This run uses the ASAP7 PDK with modified .lib files. The gates' delay, capacitance and power values were changed, so the results differ from those of the original ASAP7. The other PDK files (.lef, .gds, wire RC) are unchanged.

==> src/rtl/data_mem_arbiter.sv <==
// data_mem_arbiter
//
// Shares the single synchronous data-memory port between two bus masters
// (master 0: core LSU, master 1: DMA/debug). Exactly one transaction is in
// flight at a time. Each accepted command is presented to memory for one
// cycle, and read data comes back with a one-cycle rvalid pulse after a fixed
// memory latency.
//
// Parameters
//   MEM_LATENCY  cycles from the memory request cycle to valid mem_rdata_i (1..15)
//   FIXED_PRIO   0: round-robin between contending masters, 1: master 0 always wins
//
// Ports
//   clk_i, arstn_i                     clock, asynchronous active-low reset
//   mN_req_i/we_i/be_i/adr_i/wdata_i   master N command (N = 0, 1); req held until gnt
//   mN_gnt_o                           command accepted at this clock edge
//   mN_rvalid_o, mN_rdata_o            completion pulse and read data (0 for writes)
//   mem_req_o/we_o/be_o/adr_o/wdata_o  memory command
//   mem_rdata_i                        memory read data
//   busy_o                             transaction in progress (not idle)

module data_mem_arbiter #(
    parameter int unsigned MEM_LATENCY = 1,
    parameter int unsigned FIXED_PRIO  = 0
) (
    input  logic        clk_i,
    input  logic        arstn_i,

    input  logic        m0_req_i,
    input  logic        m0_we_i,
    input  logic [3:0]  m0_be_i,
    input  logic [31:0] m0_adr_i,
    input  logic [31:0] m0_wdata_i,
    output logic        m0_gnt_o,
    output logic        m0_rvalid_o,
    output logic [31:0] m0_rdata_o,

    input  logic        m1_req_i,
    input  logic        m1_we_i,
    input  logic [3:0]  m1_be_i,
    input  logic [31:0] m1_adr_i,
    input  logic [31:0] m1_wdata_i,
    output logic        m1_gnt_o,
    output logic        m1_rvalid_o,
    output logic [31:0] m1_rdata_o,

    output logic        mem_req_o,
    output logic        mem_we_o,
    output logic [3:0]  mem_be_o,
    output logic [31:0] mem_adr_o,
    output logic [31:0] mem_wdata_o,
    input  logic [31:0] mem_rdata_i,

    output logic        busy_o
);

    typedef enum logic [1:0] {
        StIdle,
        StIssue,
        StWait,
        StResp
    } state_e;

    // WAIT lasts counter+1 cycles, so loading LATENCY-2 yields LATENCY-1 wait cycles.
    localparam logic [3:0] WaitLoad = (MEM_LATENCY > 1) ? 4'(MEM_LATENCY - 2) : 4'd0;
    localparam logic       UseWait  = (MEM_LATENCY > 1);
    localparam logic       FixPrio  = (FIXED_PRIO != 0);

    state_e      state_q, state_d;
    logic [3:0]  cnt_q, cnt_d;

    // Registered command of the transaction in flight.
    logic        cmd_we_q;
    logic [3:0]  cmd_be_q;
    logic [31:0] cmd_adr_q;
    logic [31:0] cmd_wdata_q;
    logic        owner_q;   // 1: master 1 owns the transaction

    // Master granted most recently; reset to 1 so master 0 wins the first contest.
    logic        last_q;

    logic        any_req;
    logic        win;       // 1: master 1 wins arbitration this cycle
    logic        grant_en;
    logic        in_issue;
    logic        in_resp;
    logic [31:0] resp_data;

    // ------------------------------------------------------------------
    // Arbitration (only meaningful while idle)
    // ------------------------------------------------------------------
    always_comb begin
        any_req = m0_req_i | m1_req_i;
        win     = 1'b0;
        if (m0_req_i && m1_req_i) begin
            win = FixPrio ? 1'b0 : ~last_q;
        end else begin
            win = m1_req_i;
        end
        grant_en = (state_q == StIdle) && any_req;
    end

    // Grants are gated by reset so every output is 0 while reset is held.
    assign m0_gnt_o = grant_en & ~win & arstn_i;
    assign m1_gnt_o = grant_en &  win & arstn_i;

    // ------------------------------------------------------------------
    // Sequencer FSM
    // ------------------------------------------------------------------
    always_comb begin
        state_d = state_q;
        cnt_d   = cnt_q;
        unique case (state_q)
            StIdle: begin
                if (any_req) begin
                    state_d = StIssue;
                end
            end
            StIssue: begin
                if (UseWait) begin
                    state_d = StWait;
                    cnt_d   = WaitLoad;
                end else begin
                    state_d = StResp;
                end
            end
            StWait: begin
                if (cnt_q == 4'd0) begin
                    state_d = StResp;
                end else begin
                    cnt_d = cnt_q - 4'd1;
                end
            end
            StResp: begin
                state_d = StIdle;
            end
            default: begin
                state_d = StIdle;
            end
        endcase
    end

    always_ff @(posedge clk_i or negedge arstn_i) begin
        if (!arstn_i) begin
            state_q <= StIdle;
            cnt_q   <= 4'd0;
        end else begin
            state_q <= state_d;
            cnt_q   <= cnt_d;
        end
    end

    // ------------------------------------------------------------------
    // Command capture at the grant edge
    // ------------------------------------------------------------------
    always_ff @(posedge clk_i or negedge arstn_i) begin
        if (!arstn_i) begin
            cmd_we_q    <= 1'b0;
            cmd_be_q    <= 4'h0;
            cmd_adr_q   <= 32'h0;
            cmd_wdata_q <= 32'h0;
            owner_q     <= 1'b0;
            last_q      <= 1'b1;
        end else if (grant_en) begin
            cmd_we_q    <= win ? m1_we_i    : m0_we_i;
            cmd_be_q    <= win ? m1_be_i    : m0_be_i;
            cmd_adr_q   <= win ? m1_adr_i   : m0_adr_i;
            cmd_wdata_q <= win ? m1_wdata_i : m0_wdata_i;
            owner_q     <= win;
            last_q      <= win;
        end
    end

    // ------------------------------------------------------------------
    // Memory side and response outputs
    // ------------------------------------------------------------------
    always_comb begin
        in_issue = (state_q == StIssue);
        in_resp  = (state_q == StResp);

        mem_req_o   = in_issue;
        mem_we_o    = in_issue & cmd_we_q;
        mem_be_o    = in_issue ? cmd_be_q : 4'h0;
        // Address and write data simply hold the last captured command.
        mem_adr_o   = cmd_adr_q;
        mem_wdata_o = cmd_wdata_q;

        resp_data   = (in_resp && !cmd_we_q) ? mem_rdata_i : 32'h0;

        m0_rvalid_o = in_resp & ~owner_q;
        m1_rvalid_o = in_resp &  owner_q;
        m0_rdata_o  = m0_rvalid_o ? resp_data : 32'h0;
        m1_rdata_o  = m1_rvalid_o ? resp_data : 32'h0;

        busy_o      = (state_q != StIdle);
    end

endmodule

==> config.mk <==
export PLATFORM = asap7
export DESIGN_NAME = data_mem_arbiter
export DESIGN_NICKNAME = d
export VERILOG_FILES = /design/src/rtl/data_mem_arbiter.sv
export SDC_FILE = /design/constraint.sdc
export NUM_CORES = 1
export LEC_CHECK = 0
export BUFFER_PORTS_ARGS = -buffer_cell BUFx2_ASAP7_75t_R
export CAP_MARGIN = 10
export CORE_MARGIN = 2
export CORE_UTILIZATION = 47
export CORNER = TC
export CTS_BUF_LIST = BUFx8_ASAP7_75t_R
export DETAILED_ROUTE_END_ITERATION = 6
export GPL_TIMING_DRIVEN = 0
export PLACE_DENSITY = 0.84
export SYNTH_ARGS = -nofsm -noshare
export SYNTH_HDL_FRONTEND = slang
export SYNTH_SLANG_ARGS = --single-unit
export TC_NLDM_LIB_FILES = /design/modified/asap7sc7p5t_AO_RVT_TT_nldm_211120.lib /design/modified/asap7sc7p5t_INVBUF_RVT_TT_nldm_220122.lib /design/modified/asap7sc7p5t_OA_RVT_TT_nldm_211120.lib /design/modified/asap7sc7p5t_SIMPLE_RVT_TT_nldm_211120.lib /design/modified/asap7sc7p5t_SEQ_RVT_TT_nldm_220123.lib
==> constraint.sdc <==
# times in ps, capacitances in fF
create_clock -name clk_i -period 220 [get_ports clk_i]
set_input_delay 11 -clock clk_i [delete_from_list [all_inputs] [get_ports clk_i]]
set_output_delay 11 -clock clk_i [all_outputs]
set_load 0.5 [all_outputs]
==> asap7_excerpts/config.mk <==
# Excerpt of asap7/config.mk
# The design's config.mk overrides what is set with ?=.
export DONT_USE_CELLS          = *x1p*_ASAP7* *xp*_ASAP7*
export DONT_USE_CELLS          += SDF* ICG*
export PLACE_DENSITY ?= 0.60
export MIN_ROUTING_LAYER       ?= M2
export MIN_CLK_ROUTING_LAYER   ?= M4
export MAX_ROUTING_LAYER       ?= M7
==> asap7_excerpts/tech.lef <==
# Excerpt of asap7/lef/asap7_tech_1x_201209.lef
LAYER M2
  TYPE ROUTING ;
  DIRECTION HORIZONTAL ;
  WIDTH 0.018 ;
  PITCH 0.045 0.036 ;
END M2
LAYER M3
  TYPE ROUTING ;
  DIRECTION VERTICAL ;
  PITCH 0.036 ;
  WIDTH 0.018 ;
END M3
LAYER M4
  TYPE ROUTING ;
  DIRECTION HORIZONTAL ;
  PITCH 0.048 ;
  WIDTH 0.024 ;
END M4
LAYER M5
  TYPE ROUTING ;
  DIRECTION VERTICAL ;
  PITCH 0.048 ;
  WIDTH 0.024 ;
END M5
LAYER M6
  TYPE ROUTING ;
  DIRECTION HORIZONTAL ;
  PITCH 0.064 ;
  WIDTH 0.032 ;
END M6
LAYER M7
  TYPE ROUTING ;
  DIRECTION VERTICAL ;
  PITCH 0.064 ;
  WIDTH 0.032 ;
  TYPE ROUTING ;
  DIRECTION VERTICAL ;
END M7
# Excerpt of asap7/lef/asap7sc7p5t_28_R_1x_220121a.lef
SITE asap7sc7p5t
  CLASS CORE ;
  SIZE 0.054 BY 0.270 ;
END asap7sc7p5t
==> asap7_excerpts/setRC.tcl <==
# Excerpt of asap7/setRC.tcl
# Resistance in kohm and capacitance in fF, per um of wire. Final timing uses extracted values instead.
set_layer_rc -layer M2 -resistance 4.62311E-02 -capacitance 1.84542E-01
set_layer_rc -layer M3 -resistance 3.63251E-02 -capacitance 1.53955E-01
set_layer_rc -layer M4 -resistance 2.03083E-02 -capacitance 1.89434E-01
set_layer_rc -layer M5 -resistance 1.93005E-02 -capacitance 1.71593E-01
set_layer_rc -layer M6 -resistance 1.18619E-02 -capacitance 1.76146E-01
set_layer_rc -layer M7 -resistance 1.25311E-02 -capacitance 1.47030E-01
set_wire_rc -signal -resistance 3.23151E-02 -capacitance 1.73323E-01
set_wire_rc -clock -resistance 5.13971E-02 -capacitance 1.44549E-01
==> asap7_excerpts/modified/cells.lib <==
/* modified .lib: these are not the original PDK's values */
/* Excerpt of the modified library that the flow read. It holds, for a selection of cell families,
   the type with the most total area after synthesis. Some cells of the worst setup path after
   synthesis are included. Some of that path's arcs have their delay table, with only the index
   points near the path's slews and loads. Of an arc's conditions, only those that set its delay on
   the path are kept. Further tables are examples, with their first few index points only. All files
   have the units and conditions of the first. Other cells, attributes and tables are omitted. */
/* /design/modified/asap7sc7p5t_AO_RVT_TT_nldm_211120.lib (modified) */
library (asap7sc7p5t_AO_RVT_TT_nldm_211120) {
  delay_model : table_lookup;
  capacitive_load_unit (1,ff);
  leakage_power_unit : "1pW";
  time_unit : "1ps";
  voltage_unit : "1V";
  nom_voltage : 0.7;
  lu_table_template (delay_template_7x7_x1) {
    variable_1 : input_net_transition;
    variable_2 : total_output_net_capacitance;
  }
  cell (AO21x1_ASAP7_75t_R) {
    area : 0.08748;
    leakage_power () {
      value : 82.5064;
    }
    pin (Y) {
      direction : output;
      function : "(A1 * A2) + (B)";
    }
    pin (A1) {
      direction : input;
      capacitance : 0.528224;
      rise_capacitance : 0.528224;
      fall_capacitance : 0.520105;
    }
    pin (A2) {
      direction : input;
      capacitance : 0.541519;
      rise_capacitance : 0.541519;
      fall_capacitance : 0.541129;
    }
    pin (B) {
      direction : input;
      capacitance : 0.5422;
      rise_capacitance : 0.536284;
      fall_capacitance : 0.5422;
    }
  }
  cell (AOI21x1_ASAP7_75t_R) {
    area : 0.11664;
    pin (Y) {
      direction : output;
      function : "(!A1 * !B) + (!A2 * !B)";
      timing () {
        related_pin : "B";
        timing_sense : negative_unate;
        timing_type : combinational;
        when : "(A1 * !A2)";
        cell_fall (delay_template_7x7_x1) {
          index_1 ("20, 40");
          index_2 ("0.36, 0.72, 1.44, 2.88");
          values ( \
            "9.29622, 10.8268, 13.32, 17.3159", \
            "12.1319, 14.1958, 17.6991, 23.159" \
          );
        }
      }
    }
    pin (A1) {
      direction : input;
      capacitance : 1.05689;
      rise_capacitance : 1.04389;
      fall_capacitance : 1.05689;
    }
    pin (A2) {
      direction : input;
      capacitance : 0.915125;
      rise_capacitance : 0.915125;
      fall_capacitance : 0.914342;
    }
    pin (B) {
      direction : input;
      capacitance : 1.07765;
      rise_capacitance : 1.07765;
      fall_capacitance : 1.07578;
    }
  }
}
/* /design/modified/asap7sc7p5t_INVBUF_RVT_TT_nldm_220122.lib (modified) */
library (asap7sc7p5t_INVBUF_RVT_TT_nldm_211120) {
  lu_table_template (delay_template_7x7_x1) {
    variable_1 : input_net_transition;
    variable_2 : total_output_net_capacitance;
  }
  cell (BUFx2_ASAP7_75t_R) {
    area : 0.0729;
    leakage_power () {
      value : 87.3126;
    }
    pin (Y) {
      direction : output;
      function : "A";
    }
    pin (A) {
      direction : input;
      capacitance : 0.528936;
      rise_capacitance : 0.528936;
      fall_capacitance : 0.528888;
    }
  }
  cell (BUFx4f_ASAP7_75t_R) {
    area : 0.11664;
    pin (Y) {
      direction : output;
      function : "A";
      timing () {
        related_pin : "A";
        timing_sense : positive_unate;
        timing_type : combinational;
        cell_rise (delay_template_7x7_x1) {
          index_1 ("10, 20, 40");
          index_2 ("2.88, 5.76, 11.52");
          values ( \
            "13.7869, 16.3147, 20.9117", \
            "16.2994, 18.7966, 23.3661", \
            "20.1813, 22.7568, 27.3845" \
          );
        }
      }
    }
    pin (A) {
      direction : input;
      capacitance : 0.994148;
      rise_capacitance : 0.994148;
      fall_capacitance : 0.993712;
    }
  }
  cell (BUFx6f_ASAP7_75t_R) {
    area : 0.1458;
    pin (Y) {
      direction : output;
      function : "A";
      timing () {
        related_pin : "A";
        timing_sense : positive_unate;
        timing_type : combinational;
        cell_rise (delay_template_7x7_x1) {
          index_1 ("5, 10, 20");
          index_2 ("5.76, 11.52, 23.04");
          values ( \
            "13.0039, 16.2358, 22.2758", \
            "14.3157, 17.5522, 23.5916", \
            "16.8205, 20.0436, 26.0776" \
          );
        }
      }
    }
    pin (A) {
      direction : input;
      capacitance : 1.19084;
      rise_capacitance : 1.18967;
      fall_capacitance : 1.19084;
    }
  }
  cell (INVx1_ASAP7_75t_R) {
    area : 0.04374;
    leakage_power () {
      value : 40.927;
    }
    pin (Y) {
      direction : output;
      function : "!A";
      timing () {
        related_pin : "A";
        timing_sense : negative_unate;
        timing_type : combinational;
        cell_rise (delay_template_7x7_x1) {
          index_1 ("5, 10");
          index_2 ("0.72, 1.44");
          values ( \
            "6.28551, 8.95554", \
            "7.91642, 10.5705" \
          );
        }
      }
    }
    pin (A) {
      direction : input;
      capacitance : 0.663323;
      rise_capacitance : 0.663323;
      fall_capacitance : 0.663022;
    }
  }
}
/* /design/modified/asap7sc7p5t_OA_RVT_TT_nldm_211120.lib (modified) */
library (asap7sc7p5t_OA_RVT_TT_nldm_211120) {
  lu_table_template (delay_template_7x7_x1) {
    variable_1 : input_net_transition;
    variable_2 : total_output_net_capacitance;
  }
  power_lut_template (power_template_7x7_x1) {
    variable_1 : input_transition_time;
    variable_2 : total_output_net_capacitance;
  }
  cell (OA22x2_ASAP7_75t_R) {
    area : 0.1458;
    leakage_power () {
      value : 160.3;
    }
    pin (Y) {
      direction : output;
      function : "(A1 * B1) + (A1 * B2) + (A2 * B1) + (A2 * B2)";
      internal_power () {
        related_pin : "B2";
        when : "(!A1 * A2 * !B1)";
        rise_power (power_template_7x7_x1) {
          index_1 ("5, 10");
          index_2 ("1.44, 2.88, 5.76");
          values ( \
            "0.143804, 0.150802, 0.158014", \
            "0.14092, 0.147653, 0.154988" \
          );
        }
      }
    }
    pin (A1) {
      direction : input;
      capacitance : 0.738767;
      rise_capacitance : 0.729779;
      fall_capacitance : 0.738767;
    }
    pin (A2) {
      direction : input;
      capacitance : 0.790915;
      rise_capacitance : 0.790915;
      fall_capacitance : 0.790124;
    }
    pin (B1) {
      direction : input;
      capacitance : 0.675205;
      rise_capacitance : 0.675097;
      fall_capacitance : 0.675205;
    }
    pin (B2) {
      direction : input;
      capacitance : 0.74879;
      rise_capacitance : 0.74879;
      fall_capacitance : 0.739612;
    }
  }
  cell (OAI21x1_ASAP7_75t_R) {
    area : 0.11664;
    pin (Y) {
      direction : output;
      function : "(!A1 * !A2) + (!B)";
      timing () {
        related_pin : "B";
        timing_sense : negative_unate;
        timing_type : combinational;
        when : "(!A1 * A2)";
        cell_rise (delay_template_7x7_x1) {
          index_1 ("5, 10, 20");
          index_2 ("0.72, 1.44, 2.88, 5.76");
          values ( \
            "4.70695, 5.90531, 8.28624, 12.9394", \
            "6.08202, 7.3803, 9.71296, 14.3808", \
            "8.04832, 9.8212, 12.7106, 17.3918" \
          );
        }
      }
    }
    pin (A1) {
      direction : input;
      capacitance : 1.50174;
      rise_capacitance : 1.50174;
      fall_capacitance : 1.48102;
    }
    pin (A2) {
      direction : input;
      capacitance : 1.28587;
      rise_capacitance : 1.28587;
      fall_capacitance : 1.28577;
    }
    pin (B) {
      direction : input;
      capacitance : 1.68843;
      rise_capacitance : 1.68554;
      fall_capacitance : 1.68843;
    }
  }
}
/* /design/modified/asap7sc7p5t_SIMPLE_RVT_TT_nldm_211120.lib (modified) */
library (asap7sc7p5t_SIMPLE_RVT_TT_nldm_211120) {
  lu_table_template (delay_template_7x7_x1) {
    variable_1 : input_net_transition;
    variable_2 : total_output_net_capacitance;
  }
  power_lut_template (power_template_7x7_x1) {
    variable_1 : input_transition_time;
    variable_2 : total_output_net_capacitance;
  }
  cell (AND2x2_ASAP7_75t_R) {
    area : 0.08748;
    leakage_power () {
      value : 103.352;
    }
    pin (Y) {
      direction : output;
      function : "(A * B)";
      internal_power () {
        related_pin : "B";
        rise_power (power_template_7x7_x1) {
          index_1 ("5, 10");
          index_2 ("1.44, 2.88");
          values ( \
            "0.238132, 0.248913", \
            "0.233532, 0.244195" \
          );
        }
      }
    }
    pin (A) {
      direction : input;
      capacitance : 0.488159;
      rise_capacitance : 0.488159;
      fall_capacitance : 0.474804;
    }
    pin (B) {
      direction : input;
      capacitance : 0.531585;
      rise_capacitance : 0.531285;
      fall_capacitance : 0.531585;
    }
  }
  cell (AND2x4_ASAP7_75t_R) {
    area : 0.1458;
    pin (Y) {
      direction : output;
      function : "(A * B)";
      timing () {
        related_pin : "B";
        timing_sense : positive_unate;
        timing_type : combinational;
        cell_fall (delay_template_7x7_x1) {
          index_1 ("40, 80");
          index_2 ("2.88, 5.76");
          values ( \
            "20.9375, 23.123", \
            "27.0971, 29.4798" \
          );
        }
      }
    }
    pin (A) {
      direction : input;
      capacitance : 1.03305;
      rise_capacitance : 1.03305;
      fall_capacitance : 1.01014;
    }
    pin (B) {
      direction : input;
      capacitance : 0.996281;
      rise_capacitance : 0.995305;
      fall_capacitance : 0.996281;
    }
  }
  cell (NAND2x1_ASAP7_75t_R) {
    area : 0.08748;
    leakage_power () {
      value : 38.3189;
    }
    pin (Y) {
      direction : output;
      function : "(!A) + (!B)";
      timing () {
        related_pin : "A";
        timing_sense : negative_unate;
        timing_type : combinational;
        cell_rise (delay_template_7x7_x1) {
          index_1 ("5, 10");
          index_2 ("0.72, 1.44");
          values ( \
            "9.6507, 12.4074", \
            "11.246, 14.0932" \
          );
        }
      }
    }
    pin (A) {
      direction : input;
      capacitance : 1.00008;
      rise_capacitance : 1.00008;
      fall_capacitance : 0.963511;
    }
    pin (B) {
      direction : input;
      capacitance : 1.00023;
      rise_capacitance : 0.998731;
      fall_capacitance : 1.00023;
    }
  }
  cell (NOR2x1_ASAP7_75t_R) {
    area : 0.08748;
    leakage_power () {
      value : 50.8789;
    }
    pin (Y) {
      direction : output;
      function : "(!A * !B)";
      timing () {
        related_pin : "A";
        timing_sense : negative_unate;
        timing_type : combinational;
        cell_rise (delay_template_7x7_x1) {
          index_1 ("5, 10");
          index_2 ("0.72, 1.44, 2.88");
          values ( \
            "7.69181, 10.017, 14.5977", \
            "8.93795, 11.2815, 15.886" \
          );
        }
      }
    }
    pin (A) {
      direction : input;
      capacitance : 1.36185;
      rise_capacitance : 1.31069;
      fall_capacitance : 1.36185;
    }
    pin (B) {
      direction : input;
      capacitance : 1.38336;
      rise_capacitance : 1.38336;
      fall_capacitance : 1.38001;
    }
  }
  cell (OR2x2_ASAP7_75t_R) {
    area : 0.08748;
    leakage_power () {
      value : 106.632;
    }
    pin (Y) {
      direction : output;
      function : "(A) + (B)";
      timing () {
        related_pin : "A";
        timing_sense : positive_unate;
        timing_type : combinational;
        cell_rise (delay_template_7x7_x1) {
          index_1 ("5, 10");
          index_2 ("1.44, 2.88, 5.76");
          values ( \
            "13.27, 15.6897, 20.0182", \
            "14.5353, 16.9664, 21.2969" \
          );
        }
      }
    }
    pin (A) {
      direction : input;
      capacitance : 0.699269;
      rise_capacitance : 0.683732;
      fall_capacitance : 0.699269;
    }
    pin (B) {
      direction : input;
      capacitance : 0.718654;
      rise_capacitance : 0.718654;
      fall_capacitance : 0.716991;
    }
  }
  cell (TIEHIx1_ASAP7_75t_R) {
    area : 0.04374;
    leakage_power () {
      value : 0.68393;
    }
    pin (H) {
      direction : output;
      function : "1";
    }
  }
}
/* /design/modified/asap7sc7p5t_SEQ_RVT_TT_nldm_220123.lib (modified) */
library (asap7sc7p5t_SEQ_RVT_TT_nldm_220123) {
  lu_table_template (delay_template_7x7) {
    variable_1 : input_net_transition;
    variable_2 : total_output_net_capacitance;
  }
  power_lut_template (passive_power_template_7x1) {
    variable_1 : input_transition_time;
  }
  cell (DFFASRHQNx1_ASAP7_75t_R) {
    area : 0.37908;
    leakage_power () {
      value : 141.392;
    }
    pin (QN) {
      direction : output;
      function : "IQN";
      timing () {
        related_pin : "CLK";
        timing_sense : non_unate;
        timing_type : rising_edge;
        cell_fall (delay_template_7x7) {
          index_1 ("5, 10, 20");
          index_2 ("2.88, 5.76");
          values ( \
            "59.8223, 71.7743", \
            "61.3614, 73.3133", \
            "64.3525, 76.3066" \
          );
        }
      }
    }
    pin (CLK) {
      direction : input;
      capacitance : 0.606398;
      rise_capacitance : 0.606398;
      fall_capacitance : 0.604036;
      internal_power () {
        when : "(!D * !RESETN * !SETN * !QN)";
        rise_power (passive_power_template_7x1) {
          index_1 ("5, 10, 20");
          values ( \
            "0.328427, 0.324853, 0.31885" \
          );
        }
      }
    }
    pin (D) {
      direction : input;
      capacitance : 0.735799;
      rise_capacitance : 0.735799;
      fall_capacitance : 0.731969;
    }
    pin (RESETN) {
      direction : input;
      capacitance : 0.969125;
      rise_capacitance : 0.969125;
      fall_capacitance : 0.965894;
    }
    pin (SETN) {
      direction : input;
      capacitance : 1.41408;
      rise_capacitance : 1.41118;
      fall_capacitance : 1.41408;
    }
    ff (IQN,IQNN) {
      clear : "!SETN";
      clocked_on : "CLK";
      next_state : "!D";
      preset : "!RESETN";
    }
  }
}
The following results are with the modified .lib, not the original.
* The excerpt's cells in the synthesized netlist *
instances and area
  library cell                  number  total area (um^2)
  DFFASRHQNx1                   77      29.189
  OA22x2                        64      9.331
  AND2x2                        97      8.486
  AO21x1                        67      5.861
  INVx1                         68      2.974
  BUFx2                         31      2.260
  BUFx6f                        7       1.021
  NOR2x1                        10      0.875
  AOI21x1                       7       0.816
  NAND2x1                       8       0.700
  OAI21x1                       3       0.350
  OR2x2                         2       0.175
  AND2x4                        1       0.146
  BUFx4f                        1       0.117
  TIEHIx1                       1       0.044
  types not in the excerpt (8)  55      5.132
  total                         499     67.476

* Slew, load and delay along the worst setup path after synthesis *
OpenSTA, ideal clock, no wires.

start of the path
  path kind = register to register
  launch clock arrival = 0.0 ps

arc by arc
  library cell  timing arc  transitions   slew at the input (ps)  load (fF)  arc delay (ps)
  DFFASRHQNx1   CLK to QN   rise to fall  0.0                     4.41       64.7
  AND2x4        B to Y      fall to fall  42.6                    3.11       21.5
  OAI21x1       B to Y      fall to rise  7.8                     1.72       7.2
  BUFx6f        A to Y      rise to rise  18.7                    9.09       18.4
  BUFx4f        A to Y      rise to rise  13.4                    11.11      21.4
  AOI21x1       B to Y      rise to fall  21.5                    1.07       12.3
  AOI22x1       B2 to Y     fall to rise  13.9                    0.74       14.4

end of the path
  arrival time = 159.9 ps
  required time = 195.1 ps
  setup slack = 35.2 ps

The following results are with the modified .lib, not the original.
==> results.yml <==
route:
  drtIter0Drc: 220
  wire_per_inst_um: 2.45
  drc: 0
  drt_pre_antenna_iters: 4
  via_count: 6954
  vias_per_cell: 6.51
  drt_wl_total_um: 2620
  ant_nets: 0
place:
  portBuffers: 311
  place.gp.congestion: 0.625
  dp.cells: 974
  dp.final_hpwl_um: 2020
critical_path:
  crit_path_frequent_cell: "BUFx2"
  crit_family: "buffers and inverters"
  r2r_start: "state_q[1]"
  worstSetupStartpointType: "flip-flop"
  arrival_ps: 205
  r2r_slack_ps: 14
  crit_type: "reg2out"
  cp_slowest_stage_delay_ps: 53
  required_ps: 209
  startpoint: "state_q[1]"
  endpoint_kind: "output pin"
  crit_fanout: 10
  crit_chain: "BUFx6f -> NOR2x1 -> AND3x1 -> BUFx2 -> AND2x2 -> BUFx2"
  cp_num_buf_inv: 3
  cp_slowest_cell: "DFFASRHQNx1"
global_route:
  grt_usage: 0.112
  grt_pass1_vias: 6274
  grt_max_degree: 33
  grt.overflow.total: 0
  grt_pass1_wl_um: 3630
clock_tree:
  cts-root-buf: "BUFx8"
  cts_made_buffers: 9
  cts_max_path_buffers: 2
  clkTransAtPathRegs_ps: 14
  htreeDepth: 3
  clk_latency_ps: 40
  cts.sinks: 77
  cts_tree: "built"
sta:
  slew_viol_final: 0
  hold_viol: 0
  rsz0062_at_grt: "yes"
  setup_tns_ps: 0
  period_minus_slack_ps: 216
  clock_skew_ps: 2.40
  max_clock_freq_mhz: 4620
  finalCritPeriodShare: 0.983
  relSlewSlack: 0.711
  setup_viol: 0
  tightest_slew_ps: 92.6
layout:
  final_common_cell: "BUFx2"
  n_antenna_cell: 0
  drive_gt1_frac: 0.628
  final_cell_mix: "402 x BUFx2, 97 x AND2x2, 77 x DFFASRHQNx1, 77 x TIEHIx1, 69 x INVx1"
  syn2layout_area_growth_pct: 55.5
  nFillCells: 633
  stdcell_count: 1068
  final_nets: 1153
  final_core_util: 0.761
pwr:
  p_leak_uw: 0.0554
  ir_drop_v: 0.0123
  p_per_area_nw_per_um2: 28400
flow_run:
  maxCapViolations: 0
logic_synthesis:
  synth-seq-cells: 77
  synth_area_um2: 67.5
  ys_seq_area_frac: 0.433
  syn_inst: 499
  yosysWarnings: 1
  synthDistinctLibCells: 23
  syn_area_per_cell_um2: 0.135
floorplan:
  start_util: 0.489
  dieArea_um2: 255
  core_area_um2: 138
  die-width_um: 16.0
  io_pins: 313
  die_height_um: 16.0
  rows: 43
hold_path:
  hold_start: "m0_wdata_i[25]"
  hp-class: "in2reg"
run_status:
  status: "completed"
through the flow:
| stage | cell area, um^2 | power [uW] | hold WS (ps) | setup WS, ps |
|---|---|---|---|---|
| CTS | 101 | 2900 | 0.0109 | 2.92 |
| global placement | 96.0 | 2450 | 36.4 | -6.82 |
| finish | 105 | 2980 | 1.05 | 3.70 |
| global route | 105 | 3070 | -0.274 | -5.59 |
| detailed placement | 96.6 | 2480 | 30.8 | 24.5 |
| floorplan | 70.8 | 1930 | -12.7 | 35.2 |
path summary, 6_finish.rpt:
| check | end | cells after the start |
|---|---|---|
| worst max-delay path | m0_rdata_o[15] | 6 |
| worst min-delay path | mem_wdata_o[25] | 3 |
| worst max register to register | cmd_be_q[1] | 8 |
| worst min register to register | cnt_q[2] | 1 |
| max in group asynchronous | last_q | 4 |
| min in group asynchronous | mem_wdata_o[8] | 3 |
logic make-up after synthesis:
family	after synthesis	share of synthesized area
other	1	0.000648
buffers and inverters	113	0.101
flip-flops	77	0.433
AO/OA/AOI/OAI	149	0.258
AND/OR/NAND/NOR	159	0.207
Yosys cell counts:
cell,number,area [um^2]
OA21x2,2,0.204
DFFASRHQNx1,77,29.2
OR2x2,2,0.175
AOI21x1,7,0.816
NOR2x1,10,0.875
BUFx2,31,2.26
TIEHIx1,1,0.0437
INVx1,68,2.97
BUFx4f,1,0.117
OR5x1,1,0.117
AND3x1,38,3.32
OAI21x1,3,0.350
AND2x4,1,0.146
AO21x1,67,5.86
AND2x2,97,8.49
OA22x2,64,9.33
OR3x1,2,0.175
INVx2,2,0.117
BUFx6f,7,1.02
NAND2x1,8,0.700
AOI22x1,5,0.729
AO32x1,1,0.117
BUFx3,4,0.350
state kept, by name (all words and copies together) (netlist names):
register     flops
last_q           1
owner_q          1
cnt_q            4
state_q          2
mem_adr_o       32
mem_wdata_o     32
cmd_be_q         4
cmd_we_q         1
final cells by class:
type	count	area (um^2)	area share
clock buffer	9	1.57	0.0150
inverter	70	3.11	0.0296
tie	77	3.37	0.0321
sequential	77	29.2	0.278
timing repair buffer	394	29.6	0.282
tap	86	2.51	0.0239
clock inverter	5	0.306	0.00292
buffer	42	3.92	0.0374
multi-input combinational	308	31.4	0.299
power by group:
group / internal (uW) / total [uW] / switching (uW) / leakage, uW
combinational: 925 / 1640 / 711 / 0.0469
clock: 202 / 374 / 172 / 0.00160
sequential: 891 / 968 / 77.3 / 0.00694
total: 2020 / 2980 / 960 / 0.0554
tightest hold or removal path, delay by kind of cell:
family / cells / cell delay [ps]
AO/OA/AOI/OAI: 1 / 19
buffers and inverters: 1 / 11
AND/OR/NAND/NOR: 1 / 13
timing repair:
item | 4_1_cts | 5_1_grt
gates resized for setup | 5 | 10
setup buffers | 2 | 10
setup endpoints to repair | 49 | 60
hold buffers | 30 | 39
hold endpoints to repair | 43 | 39
pin swaps | 1 | 3
per-layer routing:
layer  GRT usage  wire length, um  vias up  part of all wire
M7             0                0        -                 0
M6             0                0        8                 0
M5        0.0554              170        8             0.065
M4        0.0964              518      131              0.20
M3         0.187             1100      737              0.42
M2         0.222              834     3540              0.32
M1             -                -     2530                 -
Power figures use the tool's default switching activity.
